<file path="src/rtl/dump_seq_ctrl.sv">
// dump_seq_ctrl
// Plays a small table of DUMP entries (dump_choice/dump_para), one entry per
// bridge cycle: load DUMP, arm on a fresh bri_cycle rising edge, fire
// state_start/pluse_start, then track DUMP's dump_on pulse before moving on.
//
// Handshake summary: seq_go is accepted only while idle (seq_busy=0) and is a
// single-cycle request with no ready return; seq_busy rises the cycle after an
// accepted go and falls in the first idle cycle. Toward DUMP, dump_load and
// state_start/pluse_start are one-cycle pulses with no back-pressure; dump_on
// going 1 then 0 is taken as completion of the fired entry. seq_abort forces
// idle from any active state and outranks every other request.
module dump_seq_ctrl #(
    parameter int DEPTH   = 8,
    parameter int AW      = 3,
    parameter int PARA_W  = 12,
    parameter int TMO_W   = 16,
    parameter int TIMEOUT = 50000
) (
    input  logic              clk_sys,
    input  logic              rst,
    input  logic              cfg_we,
    input  logic [AW-1:0]     cfg_addr,
    input  logic [2:0]        cfg_choice,
    input  logic [PARA_W-1:0] cfg_para,
    input  logic [AW:0]       seq_len,
    input  logic              seq_go,
    input  logic              seq_abort,
    input  logic              bri_cycle,
    input  logic              dump_on,
    output logic [2:0]        dump_choice,
    output logic [PARA_W-1:0] dump_para,
    output logic              dump_load,
    output logic              state_start,
    output logic              pluse_start,
    output logic              seq_busy,
    output logic              seq_done,
    output logic              seq_err,
    output logic [AW-1:0]     seq_idx,
    output logic [2:0]        dbg_state
);

    localparam logic [2:0] S_IDLE     = 3'd0;
    localparam logic [2:0] S_LOAD     = 3'd1;
    localparam logic [2:0] S_ARM      = 3'd2;
    localparam logic [2:0] S_START    = 3'd3;
    localparam logic [2:0] S_WAIT_ACT = 3'd4;
    localparam logic [2:0] S_WAIT_END = 3'd5;
    localparam logic [2:0] S_NEXT     = 3'd6;
    localparam logic [2:0] S_DONE     = 3'd7;

    localparam logic [AW:0]      DEPTH_L = (AW+1)'(DEPTH);
    localparam logic [TMO_W-1:0] TMO_LAST = TMO_W'(TIMEOUT - 1);

    logic [2:0]        state_q, state_d;
    logic [AW-1:0]     idx_q, idx_d;
    logic [AW:0]       len_q, len_d;
    logic [TMO_W-1:0]  tmo_q;
    logic              bri_prev_q;
    logic              err_q;
    logic [2:0]        choice_q;
    logic [PARA_W-1:0] para_q;

    logic [2:0]        tbl_choice_q [DEPTH];
    logic [PARA_W-1:0] tbl_para_q   [DEPTH];

    logic              go_acc;
    logic              we_acc;
    logic              bri_rise;
    logic              in_tmo;
    logic              tmo_hit;
    logic              last_entry;
    logic [AW:0]       len_clamp;
    logic              load_en;
    logic [AW-1:0]     load_idx;
    logic [2:0]        ld_choice;
    logic [PARA_W-1:0] ld_para;

    assign go_acc     = (state_q == S_IDLE) && seq_go && !seq_abort;
    assign we_acc     = (state_q == S_IDLE) && cfg_we;
    assign bri_rise   = bri_cycle && !bri_prev_q;
    assign in_tmo     = (state_q == S_ARM) || (state_q == S_WAIT_ACT) ||
                        (state_q == S_WAIT_END);
    assign tmo_hit    = in_tmo && (tmo_q == TMO_LAST);
    assign last_entry = ({1'b0, idx_q} == (len_q - (AW+1)'(1)));
    assign len_clamp  = (seq_len > DEPTH_L) ? DEPTH_L : seq_len;

    // Next-state logic: abort beats timeout, timeout beats normal progress.
    always_comb begin
        state_d  = state_q;
        idx_d    = idx_q;
        len_d    = len_q;
        load_en  = 1'b0;
        load_idx = idx_q;
        case (state_q)
            S_IDLE: begin
                if (go_acc) begin
                    len_d = len_clamp;
                    idx_d = '0;
                    if (len_clamp == '0) begin
                        state_d = S_DONE;
                    end else begin
                        state_d  = S_LOAD;
                        load_en  = 1'b1;
                        load_idx = '0;
                    end
                end
            end
            S_LOAD:     state_d = S_ARM;
            S_ARM:      if (bri_rise) state_d = S_START;
            S_START:    state_d = S_WAIT_ACT;
            S_WAIT_ACT: if (dump_on) state_d = S_WAIT_END;
            S_WAIT_END: if (!dump_on) state_d = S_NEXT;
            S_NEXT: begin
                if (last_entry) begin
                    state_d = S_DONE;
                end else begin
                    idx_d    = idx_q + AW'(1);
                    state_d  = S_LOAD;
                    load_en  = 1'b1;
                    load_idx = idx_q + AW'(1);
                end
            end
            S_DONE:     state_d = S_IDLE;
            default:    state_d = S_IDLE;
        endcase
        if (tmo_hit) begin
            state_d = S_IDLE;
            load_en = 1'b0;
        end
        if (seq_abort && (state_q != S_IDLE)) begin
            state_d = S_IDLE;
            idx_d   = idx_q;
            load_en = 1'b0;
        end
    end

    // Entry fetch: a write landing on the same cycle as go is forwarded so the
    // first load sees the new value.
    always_comb begin
        ld_choice = tbl_choice_q[load_idx];
        ld_para   = tbl_para_q[load_idx];
        if (we_acc && (cfg_addr == load_idx)) begin
            ld_choice = cfg_choice;
            ld_para   = cfg_para;
        end
    end

    // Control registers: state, entry index, latched length, bri_cycle history.
    always_ff @(posedge clk_sys) begin
        if (rst) begin
            state_q    <= S_IDLE;
            idx_q      <= '0;
            len_q      <= '0;
            bri_prev_q <= 1'b0;
        end else begin
            state_q    <= state_d;
            idx_q      <= idx_d;
            len_q      <= len_d;
            bri_prev_q <= bri_cycle;
        end
    end

    // Per-entry watchdog: restarts in LOAD, counts while waiting on bri/DUMP.
    always_ff @(posedge clk_sys) begin
        if (rst) begin
            tmo_q <= '0;
        end else if (state_q == S_LOAD) begin
            tmo_q <= '0;
        end else if (in_tmo) begin
            tmo_q <= tmo_q + TMO_W'(1);
        end
    end

    // Sticky timeout flag, cleared by the next accepted go.
    always_ff @(posedge clk_sys) begin
        if (rst) begin
            err_q <= 1'b0;
        end else if (go_acc) begin
            err_q <= 1'b0;
        end else if (tmo_hit && !seq_abort) begin
            err_q <= 1'b1;
        end
    end

    // DUMP parameter registers: updated only when entering LOAD, held otherwise.
    always_ff @(posedge clk_sys) begin
        if (rst) begin
            choice_q <= '0;
            para_q   <= '0;
        end else if (load_en) begin
            choice_q <= ld_choice;
            para_q   <= ld_para;
        end
    end

    // Entry table: writable only while idle.
    always_ff @(posedge clk_sys) begin
        if (rst) begin
            for (int i = 0; i < DEPTH; i++) begin
                tbl_choice_q[i] <= '0;
                tbl_para_q[i]   <= '0;
            end
        end else if (we_acc) begin
            tbl_choice_q[cfg_addr] <= cfg_choice;
            tbl_para_q[cfg_addr]   <= cfg_para;
        end
    end

    assign dump_choice = choice_q;
    assign dump_para   = para_q;
    assign dump_load   = (state_q == S_LOAD);
    assign state_start = (state_q == S_START);
    assign pluse_start = (state_q == S_START);
    assign seq_busy    = (state_q != S_IDLE);
    assign seq_done    = (state_q == S_DONE);
    assign seq_err     = err_q;
    assign seq_idx     = idx_q;
    assign dbg_state   = state_q;

endmodule
</file>
<file path="config.mk">
export PLATFORM = ihp-sg13g2
export DESIGN_NAME = dump_seq_ctrl
export DESIGN_NICKNAME = d
export VERILOG_FILES = /design/src/rtl/dump_seq_ctrl.sv
export SDC_FILE = /design/constraint.sdc
export NUM_CORES = 1
export LEC_CHECK = 0
export CAP_MARGIN = 30
export CORE_MARGIN = 17
export CORE_UTILIZATION = 60
export DETAILED_ROUTE_END_ITERATION = 8
export DONT_BUFFER_PORTS = 1
export GPL_TIMING_DRIVEN = 0
export PLACE_DENSITY = 0.78
export SYNTH_ARGS = -nofsm -noshare
export SYNTH_HDL_FRONTEND = slang
export SYNTH_SLANG_ARGS = --single-unit
</file>
<file path="constraint.sdc">
create_clock -name clk_sys -period 4.1 [get_ports clk_sys]
set_input_delay 0.82 -clock clk_sys [delete_from_list [all_inputs] [get_ports clk_sys]]
set_output_delay 0.82 -clock clk_sys [all_outputs]
set_load 0.01 [all_outputs]
</file>
==> Flow_metrics.wiki, run 1 <==
{| class="wikitable"
! Metric !! Value
|-
| Run status || finished with violations
|-
| Violated checks || max-fanout violations
|-
| Path type of the worst setup path || flop to flop
|-
| Max-slew violation count || 0
|-
| Post-DRT Antenna Nets || 0
|-
| Final sum of negative setup slack || 0 ps
|-
| Final Hold Slack || 298.7 ps
|-
| Syn. warnings || 1
|-
| Final Wtd Congestion || 0.4660
|-
| Clock buffers created by TritonCTS || slightly below 50
|-
| Synth Flop Type || dfrbpq_1
|-
| Count of endpoints failing hold in the final timing report || 0
|-
| Unique cell type count in the Yosys netlist || 33
|-
| Worst setup skew after layout || 4.030 ps
|-
| Post-placement cell count || 1143
|-
| Source of the worst register-to-register timing path || dbg_state[0]
|-
| Number of H-tree levels || 5
|-
| Area of placed instances || approximately 0.018 mm²
|-
| Largest net degree at the start of global routing || 17
|-
| Die Span X || just under 200 µm
|-
| Nature of the critical path endpoint || flop
|-
| Top area cells in the synthesized netlist || dfrbpq_1 49%, mux2_1 14%, nand2_1 6.5%, o21ai_1 5.2%, nor2b_1 3.7%
|-
| Slew of the pin with the lowest slew margin || 395.2 ps
|-
| Number of endpoints failing setup at the final stage || 0
|-
| Capture point of the critical path || dump_para[6]
|-
| Routed length per instance || 27.95 µm
|-
| Worst reg-to-reg path cell count || 14
|-
| Leading cell types by count after synthesis || 163 x dfrbpq_1, 145 x nand2_1, 126 x mux2_1
|-
| Required arrival time at the worst endpoint || 4320 ps
|-
| Cell leakage power || 531.7 nW
|-
| Initial antenna violation count || 0
|-
| Wire length of the first global-routing pass || between 50 and 60 mm
|-
| Power density of the placed cells || 217.6 mW/mm²
|-
| Path type of the worst min-delay path || flop to flop
|-
| Detailed placement HPWL || 26.18 mm
|-
| Final period demand of the worst path || 2539 ps
|-
| Number of buffer cells added on primary ports || 0
|-
| Max transition margin || 84.24%
|-
| Number of max-fanout violations in the final report || 1
|-
| Post-synthesis to final-layout area growth || 19.75%
|-
| Core region area || between 0.02 and 0.03 mm²
|-
| Number of standard cells in the final layout excluding fillers || 1195
|-
| Synthesized area || around 0.016 mm²
|-
| Antenna diode instance count || 0
|-
| DR DRC count || 0
|-
| Vias after detailed routing || 7165
|-
| Portion of the post-synthesis area used by sequential elements || about half
|-
| Critical path launch point type || flop
|-
| Total power || 4.207 mW
|-
| Cell accounting for the most synthesized area || dfrbpq_1
|-
| Number of global-route vias before repair || 7279
|-
| Utilization of the core after routing || 74.42%
|-
| Combined global-route utilization of all metal layers || a little under an eighth
|-
| Number of sinks handled by clock tree synthesis || 163
|-
| Starting density of the core || 62.15%
|-
| Count of standard-cell rows || 42
|-
| Clock latency reported for the late side of the worst-skew pair || 370 ps
|-
| Tcrit/Tclk final || 61.93%
|-
| Post-route setup slack || 1561 ps
|-
| Fin area || 0.01934 mm²
|-
| End of the worst register-to-register path || dump_para[6]
|-
| Synthesized instance count || 913
|-
| Vias per std cell || 5.996
|-
| Synth top area share || 49.44%
|-
| Number of detailed-routing iterations run before antenna repair || 5
|-
| Most repeated cell in the gate-level netlist after synthesis || dfrbpq_1
|-
| Fraction of final layout cells sized beyond drive strength 1 || 6.360%
|-
| Setup fix buffers added after clock tree synthesis || 0
|-
| Maximum fanout count along the critical path || 8
|-
| Vertical extent of the die || a little under 200 µm
|-
| Tap cell instance count || 0
|-
| Worst setup slack for register-to-register paths || 1560 ps
|-
| Placement-stage worst setup slack || 1332 ps
|-
| Number of violations reported at the end of detailed-routing iteration 0 || 415
|-
| CTS tree || built
|-
| Clock-pin slew of the registers on the worst-case setup and hold paths || 30 ps
|-
| Net total in the final layout || 1223
|-
| Max-cap check violation count || 0
|-
| Maximum operating frequency || 393.9 MHz
|-
| Worst setup path start || dbg_state[0]
|-
| Max Buffers Root-to-Sink || 3
|-
| Number of buffers inserted for hold repair after clock tree synthesis || 0
|-
| Peak VDD IR || about 7100 µV
|-
| GRT overflow || 0
|-
| Detailed-route wire length || 33.40 mm
|-
| Post-CTS sizing || 0
|-
| Crit path arrival time || around 2800 ps
|-
| Die area || approximately 0.039 mm²
|-
| Flops & latches, synth || 163
|-
| Unrepaired setup endpoints after global routing || false
|-
| Count of boundary I/O pins || 56
|-
| Clk Tree Root Cell || buf_8
|-
| Mean instance size in the synthesized netlist || 17.69 µm²
|}
[worst max-delay path, cell delays in order (launching register included)]
cell and delay, ps:
dfrbpq_1 210, buf_8 90, buf_1 140, nor3_2 270, inv_4 90, or3_1 190, nand3_1 60, o21ai_1 90
nor2_1 100, buf_2 210, buf_8 130, buf_1 330, mux4_1 270, inv_1 50, a221oi_1 160
[worst min path at each step]
stage	from	end	depth (start not counted)
finish	tbl_choice_q[0][1]	tbl_choice_q[0][1]	2
global route	tbl_para_q[0][6]	tbl_para_q[0][6]	2
CTS	tbl_para_q[0][8]	tbl_para_q[0][8]	2
detailed placement	tbl_para_q[0][7]	tbl_para_q[0][7]	2
global placement	tbl_choice_q[2][2]	tbl_choice_q[2][2]	2
floorplan	tbl_choice_q[0][0]	tbl_choice_q[0][0]	2
[registers in the layout, indices dropped and copies added, names as in the netlist]
signal        count
dbg_state         3
bri_prev_q        1
dump_choice       3
len_q             4
seq_idx           3
dump_para        12
tbl_choice_q     24
tmo_q            16
tbl_para_q       96
seq_err           1
[kinds of logic after synthesis]
| logic type | synth area share, % |
|---|---|
| AO/OA/AOI/OAI | 8.302 |
| XOR/XNOR | 1.438 |
| buffers and inverters | 6.011 |
| flip-flops | 49.44 |
| multiplexers | 17.69 |
| other | 0.04494 |
| AND/OR/NAND/NOR | 17.07 |
[cells in the final DEF, fill, tap and decap left out, types with 20 or more instances in the layout]
master / n
dfrbpq_1: 163
tiehi: 163
nand2_1: 145
buf_1: 140
mux2_1: 126
o21ai_1: 92
nor2b_1: 65
nor2_1: 51
buf_8: 38
inv_1: 33
a221oi_1: 20
[power breakdown]
group	internal, mW	total, mW	switching, mW
Clock	1.16	1.70	0.540
Sequential	2.23	2.26	0.0298
Combinational	0.0924	0.249	0.156
Total	3.48	4.21	0.726
[final cells by class]
class,count,area (µm²)
Buffer,93,796.5
Clock buffer,49,1504
Clock inverter,3,16.33
Fill cell,1130,6646
Inverter,31,174.2
Multi-Input combinational cell,625,7187
Sequential cell,163,7985
Tie cell,163,1183
Timing Repair Buffer,68,493.5
[metal layers]
metal   vias up  wire length [µm]  global-route usage [%]
Metal1     3652                 -                       -
Metal4        0              1107                 0.09003
Metal2     3330             17030                   28.37
Metal3      183             15270                   18.58
Metal5        -                 0                       0
Power figures use the tool's default switching activity.
==> run 2, diff against run 1 <==
- ABC_AREA: default -> 1
- clock period: 4.1 -> 2.4 ns (I/O delays scaled with it)
==> Flow_metrics.wiki, run 2 <==
{| class="wikitable"
! Metric !! Value
|-
| Violated checks || max-fanout violations
|-
| Vertical extent of the die || 193.5 µm (-2.3%)
|-
| Fraction of power spent switching nets || 20.92% (+3.7 points)
|-
| Count of standard-cell rows || 41 (-2.4%)
|-
| Post-placement cell count || 1261 (+10%)
|-
| Run status || finished with violations
|-
| Cell leakage power || 489.3 nW (-8.0%)
|-
| Syn. warnings || 1 (unchanged)
|-
| Number of buffer cells added on primary ports || 0 (unchanged)
|-
| Die Span X || 193.5 µm (-2.3%)
|-
| Max Buffers Root-to-Sink || 3 (unchanged)
|-
| Number of violations reported at the end of detailed-routing iteration 0 || 534 (+29%)
|-
| Placement-stage worst setup slack || 100.2 ps (-1232 ps)
|-
| Synth Flop Type || dfrbpq_1
|-
| Required arrival time at the worst endpoint || 2640 ps (-1680 ps)
|-
| Flops & latches, synth || 163 (unchanged)
|-
| Clock latency reported for the late side of the worst-skew pair || 380 ps (about the same)
|-
| Number of standard cells in the final layout excluding fillers || 1315 (+10%)
|-
| Detailed-route wire length || 33.37 mm (about the same)
|-
| Max-slew violation count || 0 (unchanged)
|-
| Antenna diode instance count || 0 (unchanged)
|-
| Synthesized instance count || 1034 (+13%)
|-
| Number of buffers inserted for hold repair after clock tree synthesis || 0 (unchanged)
|-
| Critical path launch point type || flop
|-
| Most common library cell in the layout ignoring fill and taps || nand2_1
|-
| Routed length per instance || 25.38 µm (-9.2%)
|-
| Largest register FFs || 96 (unchanged)
|-
| Starting density of the core || 61.99% (-0.16 points)
|-
| Net total in the final layout || 1343 (+9.8%)
|-
| Final Wtd Congestion || 0.4946 (+6.1%)
|-
| Simple-gate portion of the synthesized area || 28.28% (+11 points)
|-
| Utilization of the core after routing || 74.95% (+0.53 points)
|-
| Clock buffers created by TritonCTS || 49 (unchanged)
|-
| Number of global-route vias before repair || 7592 (+4.3%)
|-
| Number of max-fanout violations in the final report || 1 (unchanged)
|-
| Reported net switching power || 1.646 mW (+130%)
|-
| Number of endpoints failing setup at the final stage || 0 (unchanged)
|-
| Largest net degree at the start of global routing || 17 (unchanged)
|-
| Synthesized area || 0.01526 mm² (-5.5%)
|-
| GRT overflow || 0 (unchanged)
|-
| Cell accounting for the most synthesized area || dfrbpq_1
|-
| Power density of the placed cells || 426.2 mW/mm² (+96%)
|-
| Number of sinks handled by clock tree synthesis || 163 (unchanged)
|-
| Peak VDD IR || 4646 µV (-35%)
|-
| Synth top area share || 52.31% (+2.9 points)
|-
| Maximum fanout count along the critical path || 8 (unchanged)
|-
| Clock-pin slew of the registers on the worst-case setup and hold paths || 30 ps (about the same)
|-
| Cell-internal power || 6.219 mW (+79%)
|-
| Initial antenna violation count || 0 (unchanged)
|-
| Tap cell instance count || 0 (unchanged)
|-
| Unique cell type count in the Yosys netlist || 27 (-18%)
|-
| Path type of the worst setup path || flop to flop
|-
| Post-DRT Antenna Nets || 0 (unchanged)
|-
| Multiplexer share of the synthesized area || 0% (-18 points)
|-
| Regs by FF count || tbl_para_q x96, tbl_choice_q x24, tmo_q x16
|-
| Mean instance size in the synthesized netlist || 14.76 µm² (-17%)
|-
| Post-route setup slack || 236.5 ps (-1325 ps)
|-
| Core region area || 0.02462 mm² (-5.2%)
|-
| Nature of the critical path endpoint || flop
|-
| Unrepaired setup endpoints after global routing || false
|-
| Flop pwr share || 50.5% (-3.2 points)
|-
| Path type of the worst min-delay path || input pin to flop
|-
| Number of H-tree levels || 5 (unchanged)
|-
| Post-synthesis to final-layout area growth || 20.91%
|-
| Most repeated cell in the gate-level netlist after synthesis || nand2_1
|-
| Crit path arrival time || 2410 ps (-350 ps)
|-
| Max transition margin || 85.63% (+1.4 points)
|-
| Vias after detailed routing || 7621 (+6.4%)
|-
| Combinational cell fraction of total power || 12.8% (+6.9 points)
|-
| Maximum operating frequency || 462.2 MHz (+17%)
|-
| CTS tree || built
|-
| XOR/XNOR share of the synthesized area || 0.6656% (-0.77 points)
|-
| Combinational family with the most area after synthesis || simple AND/OR/NAND/NOR gates
|-
| Top area cells in the synthesized netlist || dfrbpq_1 52%, nand3_1 9.7%, o21ai_1 8.8%, nand2_1 8.1%, inv_1 3.7%
|-
| Max-cap check violation count || 0 (unchanged)
|-
| Count of endpoints failing hold in the final timing report || 0 (unchanged)
|-
| Final period demand of the worst path || 2163 ps (-375.5 ps)
|-
| Detailed placement HPWL || 25.34 mm (-3.2%)
|-
| Count of boundary I/O pins || 56 (unchanged)
|-
| Slew of the pin with the lowest slew margin || 360.4 ps (-34.80 ps)
|-
| Worst setup skew after layout || 6.908 ps (+2.878 ps)
|-
| Leading cell types by count after synthesis || 171 x nand2_1, 164 x nand3_1, 163 x dfrbpq_1
|-
| Combined global-route utilization of all metal layers || 12.15% (+0.65 points)
|-
| Share of power burned in the clock network || 36.7% (-3.7 points)
|-
| Clk Tree Root Cell || buf_8
|-
| Fraction of final layout cells sized beyond drive strength 1 || 6.844% (+0.48 points)
|-
| Final sum of negative setup slack || 0 ps (unchanged)
|-
| Register name with the most flops || tbl_para_q
|-
| Portion of the post-synthesis area used by sequential elements || 52.31% (+2.9 points)
|-
| DR DRC count || 0 (unchanged)
|-
| Most used cells in the layout excluding fill and tap cells || 171 x nand2_1, 164 x nand3_1, 163 x tiehi
|-
| Tcrit/Tclk final || 90.15% (+28 points)
|-
| Die area || 0.03744 mm² (-4.6%)
|-
| Vias per std cell || 5.795 (-3.3%)
|-
| Complex-gate fraction of the synthesized area || 10.79% (+2.5 points)
|-
| Number of detailed-routing iterations run before antenna repair || 5 (unchanged)
|-
| Wire length of the first global-routing pass || 51.27 mm (+0.92%)
|}
run 2: changes by cell type after synthesis, sizes merged, moves of 14 or more:
cell | previous run | this run
nand3 | 14 | 164
mux2 | 126 | 0
inv | 31 | 109
nor2b | 66 | 7
o21ai | 92 | 148
nand2b | 7 | 50
nand2 | 145 | 178
buf | 93 | 66
a221oi | 20 | 0
mux4 | 15 | 0
a21oi | 19 | 33
nor3 | 9 | 23
run 2: layer usage:
layer / up-vias / routed length [µm] / GRT usage [%]
Metal4: 6 / 1738 / 0.2141
Metal5: - / 80 / 0.07569
Metal3: 266 / 15020 / 19.50
Metal2: 3421 / 16540 / 29.93
Metal1: 3928 / - / -
run 2: timing repair:
action / in CTS / in global routing
gates resized for setup: 0 / 1
endpoints found under the setup margin: 0 / 1
setup buffers: 0 / 1
run 2: final cells by class:
cell class,instances,area [µm²]
inverter,109,600.6
sequential,163,7987
timing repair buffer,67,493.5
multi-input combinational,695,6066
buffer,66,606.0
fill,1131,6167
tie,163,1183
clock buffer,49,1504
clock inverter,3,16.33
run 2: worst paths after layout:
check	from	end	slack [ps]	depth (start not counted)
worst max-delay path	dbg_state[0]	dump_choice[2]	240	17
worst min-delay path	seq_len[2]	len_q[2]	210	2
worst max register to register	dbg_state[0]	dump_choice[2]	240	17
worst min register to register	tbl_para_q[6][1]	tbl_para_q[6][1]	290	2
run 2: worst max-delay path: stages, from the launching register on:
cell	delay [ps]
dfrbpq_1	210
buf_8	100
nor3_2	160
nand3_1	130
buf_4	110
inv_2	40
o21ai_1	100
nand2_1	60
buf_2	150
nand2_1	90
buf_4	110
xnor2_1	90
nand3_1	40
buf_2	110
buf_8	90
buf_1	150
nand3_1	170
a21oi_1	100
run 2: metrics by stage:
step | hold slack, ps | total power [mW] | area, µm²
detailed placement | 278.8 | 4.977 | 16910
global route | 179.1 | 8.122 | 18460
floorplan | 265.6 | 4.663 | 16440
global placement | 274.7 | 4.915 | 16440
CTS | 191.3 | 7.852 | 18430
finish | 212.6 | 7.866 | 18460
run 2: cells by family (layout without fill, tap and decap cells):
group	count (synthesis)	count (layout)
other	1	163
AND/OR/NAND/NOR	507	507
AO/OA/AOI/OAI	181	181
flip-flops	163	163
XOR/XNOR	7	7
buffers and inverters	175	294
run 2: power groups by stage:
stage | combinational (mW) | clock, mW | sequential [mW]
2_1_floorplan | 0.688 | 0 | 3.98
3_3_place_gp | 0.912 | 0 | 4.00
3_5_place_dp | 0.972 | 0 | 4.01
4_1_cts | 0.984 | 2.89 | 3.98
5_1_grt | 1.12 | 3.02 | 3.98
6_report | 1.00 | 2.89 | 3.97
==> run 3, diff against run 2 <==
- CELL_PAD_IN_SITES_DETAIL_PLACEMENT: default -> 1
- CELL_PAD_IN_SITES_GLOBAL_PLACEMENT: default -> 1
- CORE_MARGIN: 17 -> 35
- CORE_UTILIZATION: 60 -> 50
- PLACE_DENSITY: 0.78 -> 0.81
==> Flow_metrics.wiki, run 3 (synthesis gave the netlist of run 2 again) <==
{| class="wikitable"
! Metric !! Value
|-
| Utilization of the core after routing || 62.37% (-13 points)
|-
| Violated checks || max-fanout violations
|-
| Area of placed instances || 0.01692 mm² (about the same)
|-
| Number of standard cells in the final layout excluding fillers || 1317 (+0.15%)
|-
| Most used cells in the layout excluding fill and tap cells || 171 x nand2_1, 164 x nand3_1, 163 x tiehi
|-
| Count of boundary I/O pins || 56 (unchanged)
|-
| Cell leakage power || 654.9 nW (+34%)
|-
| Cell-internal power || 6.230 mW (+0.17%)
|-
| Post-route setup slack || 171.0 ps (-65.53 ps)
|-
| Slew of the pin with the lowest slew margin || 355.5 ps (-4.849 ps)
|-
| Die area || 0.05989 mm² (+60%)
|-
| Required arrival time at the worst endpoint || 2640 ps (about the same)
|-
| Run status || finished with violations
|-
| Footprint of the multi-input gates || 0.006069 mm² (about the same)
|-
| Worst setup path start || seq_idx[1]
|-
| Final period demand of the worst path || 2229 ps (+65.53 ps)
|-
| Die Span X || 244.7 µm (+26%)
|-
| Clk Tree Root Cell || buf_8
|-
| Number of H-tree levels || 5 (unchanged)
|-
| Largest net degree at the start of global routing || 17 (unchanged)
|-
| Path type of the worst min-delay path || input pin to flop
|-
| Starting density of the core || 51.50% (-10 points)
|-
| Nature of the critical path endpoint || flop
|-
| Detailed placement HPWL || 30.94 mm (+22%)
|-
| Number of max-fanout violations in the final report || 1 (unchanged)
|-
| Net total in the final layout || 1345 (+0.15%)
|-
| Worst setup skew after layout || 6.995 ps (+0.08718 ps)
|-
| Post-DRT Antenna Nets || 0 (unchanged)
|-
| Post-synthesis to final-layout area growth || 21.10%
|-
| Max transition margin || 85.82% (+0.19 points)
|-
| Critical path launch point type || flop
|-
| Combined global-route utilization of all metal layers || 8.944% (-3.2 points)
|-
| Most common library cell in the layout ignoring fill and taps || nand2_1
|-
| Post-placement cell count || 1262 (+0.079%)
|-
| Register name with the most flops || tbl_para_q
|-
| Routed length per instance || 30.49 µm (+20%)
|-
| Share of power burned in the clock network || 36.5% (-0.2 points)
|-
| Wire length of the first global-routing pass || 59.46 mm (+16%)
|-
| Vias after detailed routing || 7757 (+1.8%)
|-
| Vias per std cell || 5.890 (+1.6%)
|-
| Placement-stage worst setup slack || -2.605 ps (-102.8 ps)
|-
| GRT overflow || 0 (unchanged)
|-
| Reported net switching power || 1.721 mW (+4.6%)
|-
| Tap cell instance count || 0 (unchanged)
|-
| Antenna diode instance count || 0 (unchanged)
|-
| Number of violations reported at the end of detailed-routing iteration 0 || 389 (-27%)
|-
| Peak VDD IR || 4464 µV (-3.9%)
|-
| Core region area || 0.02964 mm² (+20%)
|-
| Clock-pin slew of the registers on the worst-case setup and hold paths || 30 ps (about the same)
|-
| Count of endpoints failing hold in the final timing report || 0 (unchanged)
|-
| Flop pwr share || 50.0% (-0.5 points)
|-
| Path type of the worst setup path || flop to flop
|-
| Max Buffers Root-to-Sink || 3 (unchanged)
|-
| Clock buffers created by TritonCTS || 49 (unchanged)
|-
| Number of sinks handled by clock tree synthesis || 163 (unchanged)
|-
| Maximum operating frequency || 448.6 MHz (-2.9%)
|-
| CTS tree || built
|-
| Detailed-route wire length || 40.15 mm (+20%)
|-
| Clock latency reported for the late side of the worst-skew pair || 380 ps (about the same)
|-
| Number of detailed-routing iterations run before antenna repair || 5 (unchanged)
|-
| Sequential cell area || 0.007987 mm² (unchanged)
|-
| Power density of the placed cells || 430.2 mW/mm² (+0.93%)
|-
| Regs by FF count || tbl_para_q x96, tbl_choice_q x24, tmo_q x16
|-
| Fraction of power spent switching nets || 21.64% (+0.72 points)
|-
| Maximum fanout count along the critical path || 8 (unchanged)
|-
| Number of global-route vias before repair || 8104 (+6.7%)
|-
| Largest register FFs || 96 (unchanged)
|-
| Max-cap check violation count || 0 (unchanged)
|-
| DR DRC count || 0 (unchanged)
|-
| Unrepaired setup endpoints after global routing || false
|-
| Initial antenna violation count || 0 (unchanged)
|-
| Number of buffer cells added on primary ports || 0 (unchanged)
|-
| Crit path arrival time || 2470 ps (+60 ps)
|-
| Vertical extent of the die || 244.7 µm (+26%)
|-
| Hold_sp || bri_cycle
|-
| Combinational cell fraction of total power || 13.5% (+0.7 points)
|-
| Final Wtd Congestion || 0.5112 (+3.4%)
|-
| Count of standard-cell rows || 45 (+9.8%)
|-
| Tcrit/Tclk final || 92.88% (+2.7 points)
|-
| Final Hold Slack || 221.2 ps (+8.619 ps)
|-
| Number of endpoints failing setup at the final stage || 0 (unchanged)
|-
| Fin area || 0.01849 mm² (+0.16%)
|-
| Max-slew violation count || 0 (unchanged)
|-
| Count of fill cells added during filler insertion || 2043 (+81%)
|-
| Source of the worst register-to-register timing path || seq_idx[1]
|-
| Fraction of final layout cells sized beyond drive strength 1 || 7.137% (+0.29 points)
|}
run 3: power groups by stage:
stage / registers [mW] / logic, mW / clock network, mW
6_report: 3.98 / 1.07 / 2.90
5_1_grt: 3.99 / 1.19 / 3.04
4_1_cts: 3.98 / 1.04 / 2.91
3_5_place_dp: 4.01 / 1.03 / 0
3_3_place_gp: 4.01 / 0.955 / 0
2_1_floorplan: 3.98 / 0.688 / 0
run 3: repair_timing:
action / in CTS / in global routing
hold buffers: 0 / 0
endpoints found under the setup margin: 0 / 15
resized for setup: 0 / 5
setup buffers: 0 / 3
run 3: area by class of cell:
class / count / area share, %
multi-input cells: 695 / 32.83
plain buffers: 66 / 3.308
repair buffers: 69 / 2.778
tie cells: 163 / 6.400
clock buffers: 49 / 8.137
clock inverters: 3 / 0.08834
flip-flops and latches: 163 / 43.21
inverters: 109 / 3.249
run 3: final timing paths:
path / end / slack [ps] / cells past startpoint
min: bri_prev_q / 220 / 2
max: dump_choice[0] / 170 / 18
max reg2reg: dump_choice[0] / 170 / 18
min reg2reg: tbl_para_q[3][9] / 290 / 2
run 3: routing by layer:
layer | track usage [%] | wire length (µm) | vias up | share of wire (%)
Metal1 | - | - | 3927 | -
Metal2 | 22.48 | 21190 | 3674 | 53
Metal3 | 13.90 | 17510 | 154 | 44
Metal4 | 0.3059 | 1433 | 2 | 3.6
Metal5 | 0 | 21 | - | 0.052
run 3: worst max-delay path: stages, from the launching register on:
cell and delay, ps:
dfrbpq_1 220, buf_4 140, xnor2_1 100, nand2_1 90
o21ai_1 90, nand2_2 120, nand3_1 70, nand2_1 60
nand3_1 50, buf_4 150, nand2_1 90, buf_4 120
xnor2_1 100, nand3_1 50, buf_2 120, buf_8 90
buf_1 150, nand3_1 180, a21oi_1 110
run 3: stage by stage:
stage / setup TNS, ps / power (mW)
floorplan: 0 / 4.663
CTS: 0 / 7.935
detailed placement: -2.605 / 5.048
global route: 0 / 8.217
global placement: 0 / 4.965
finish: 0 / 7.951
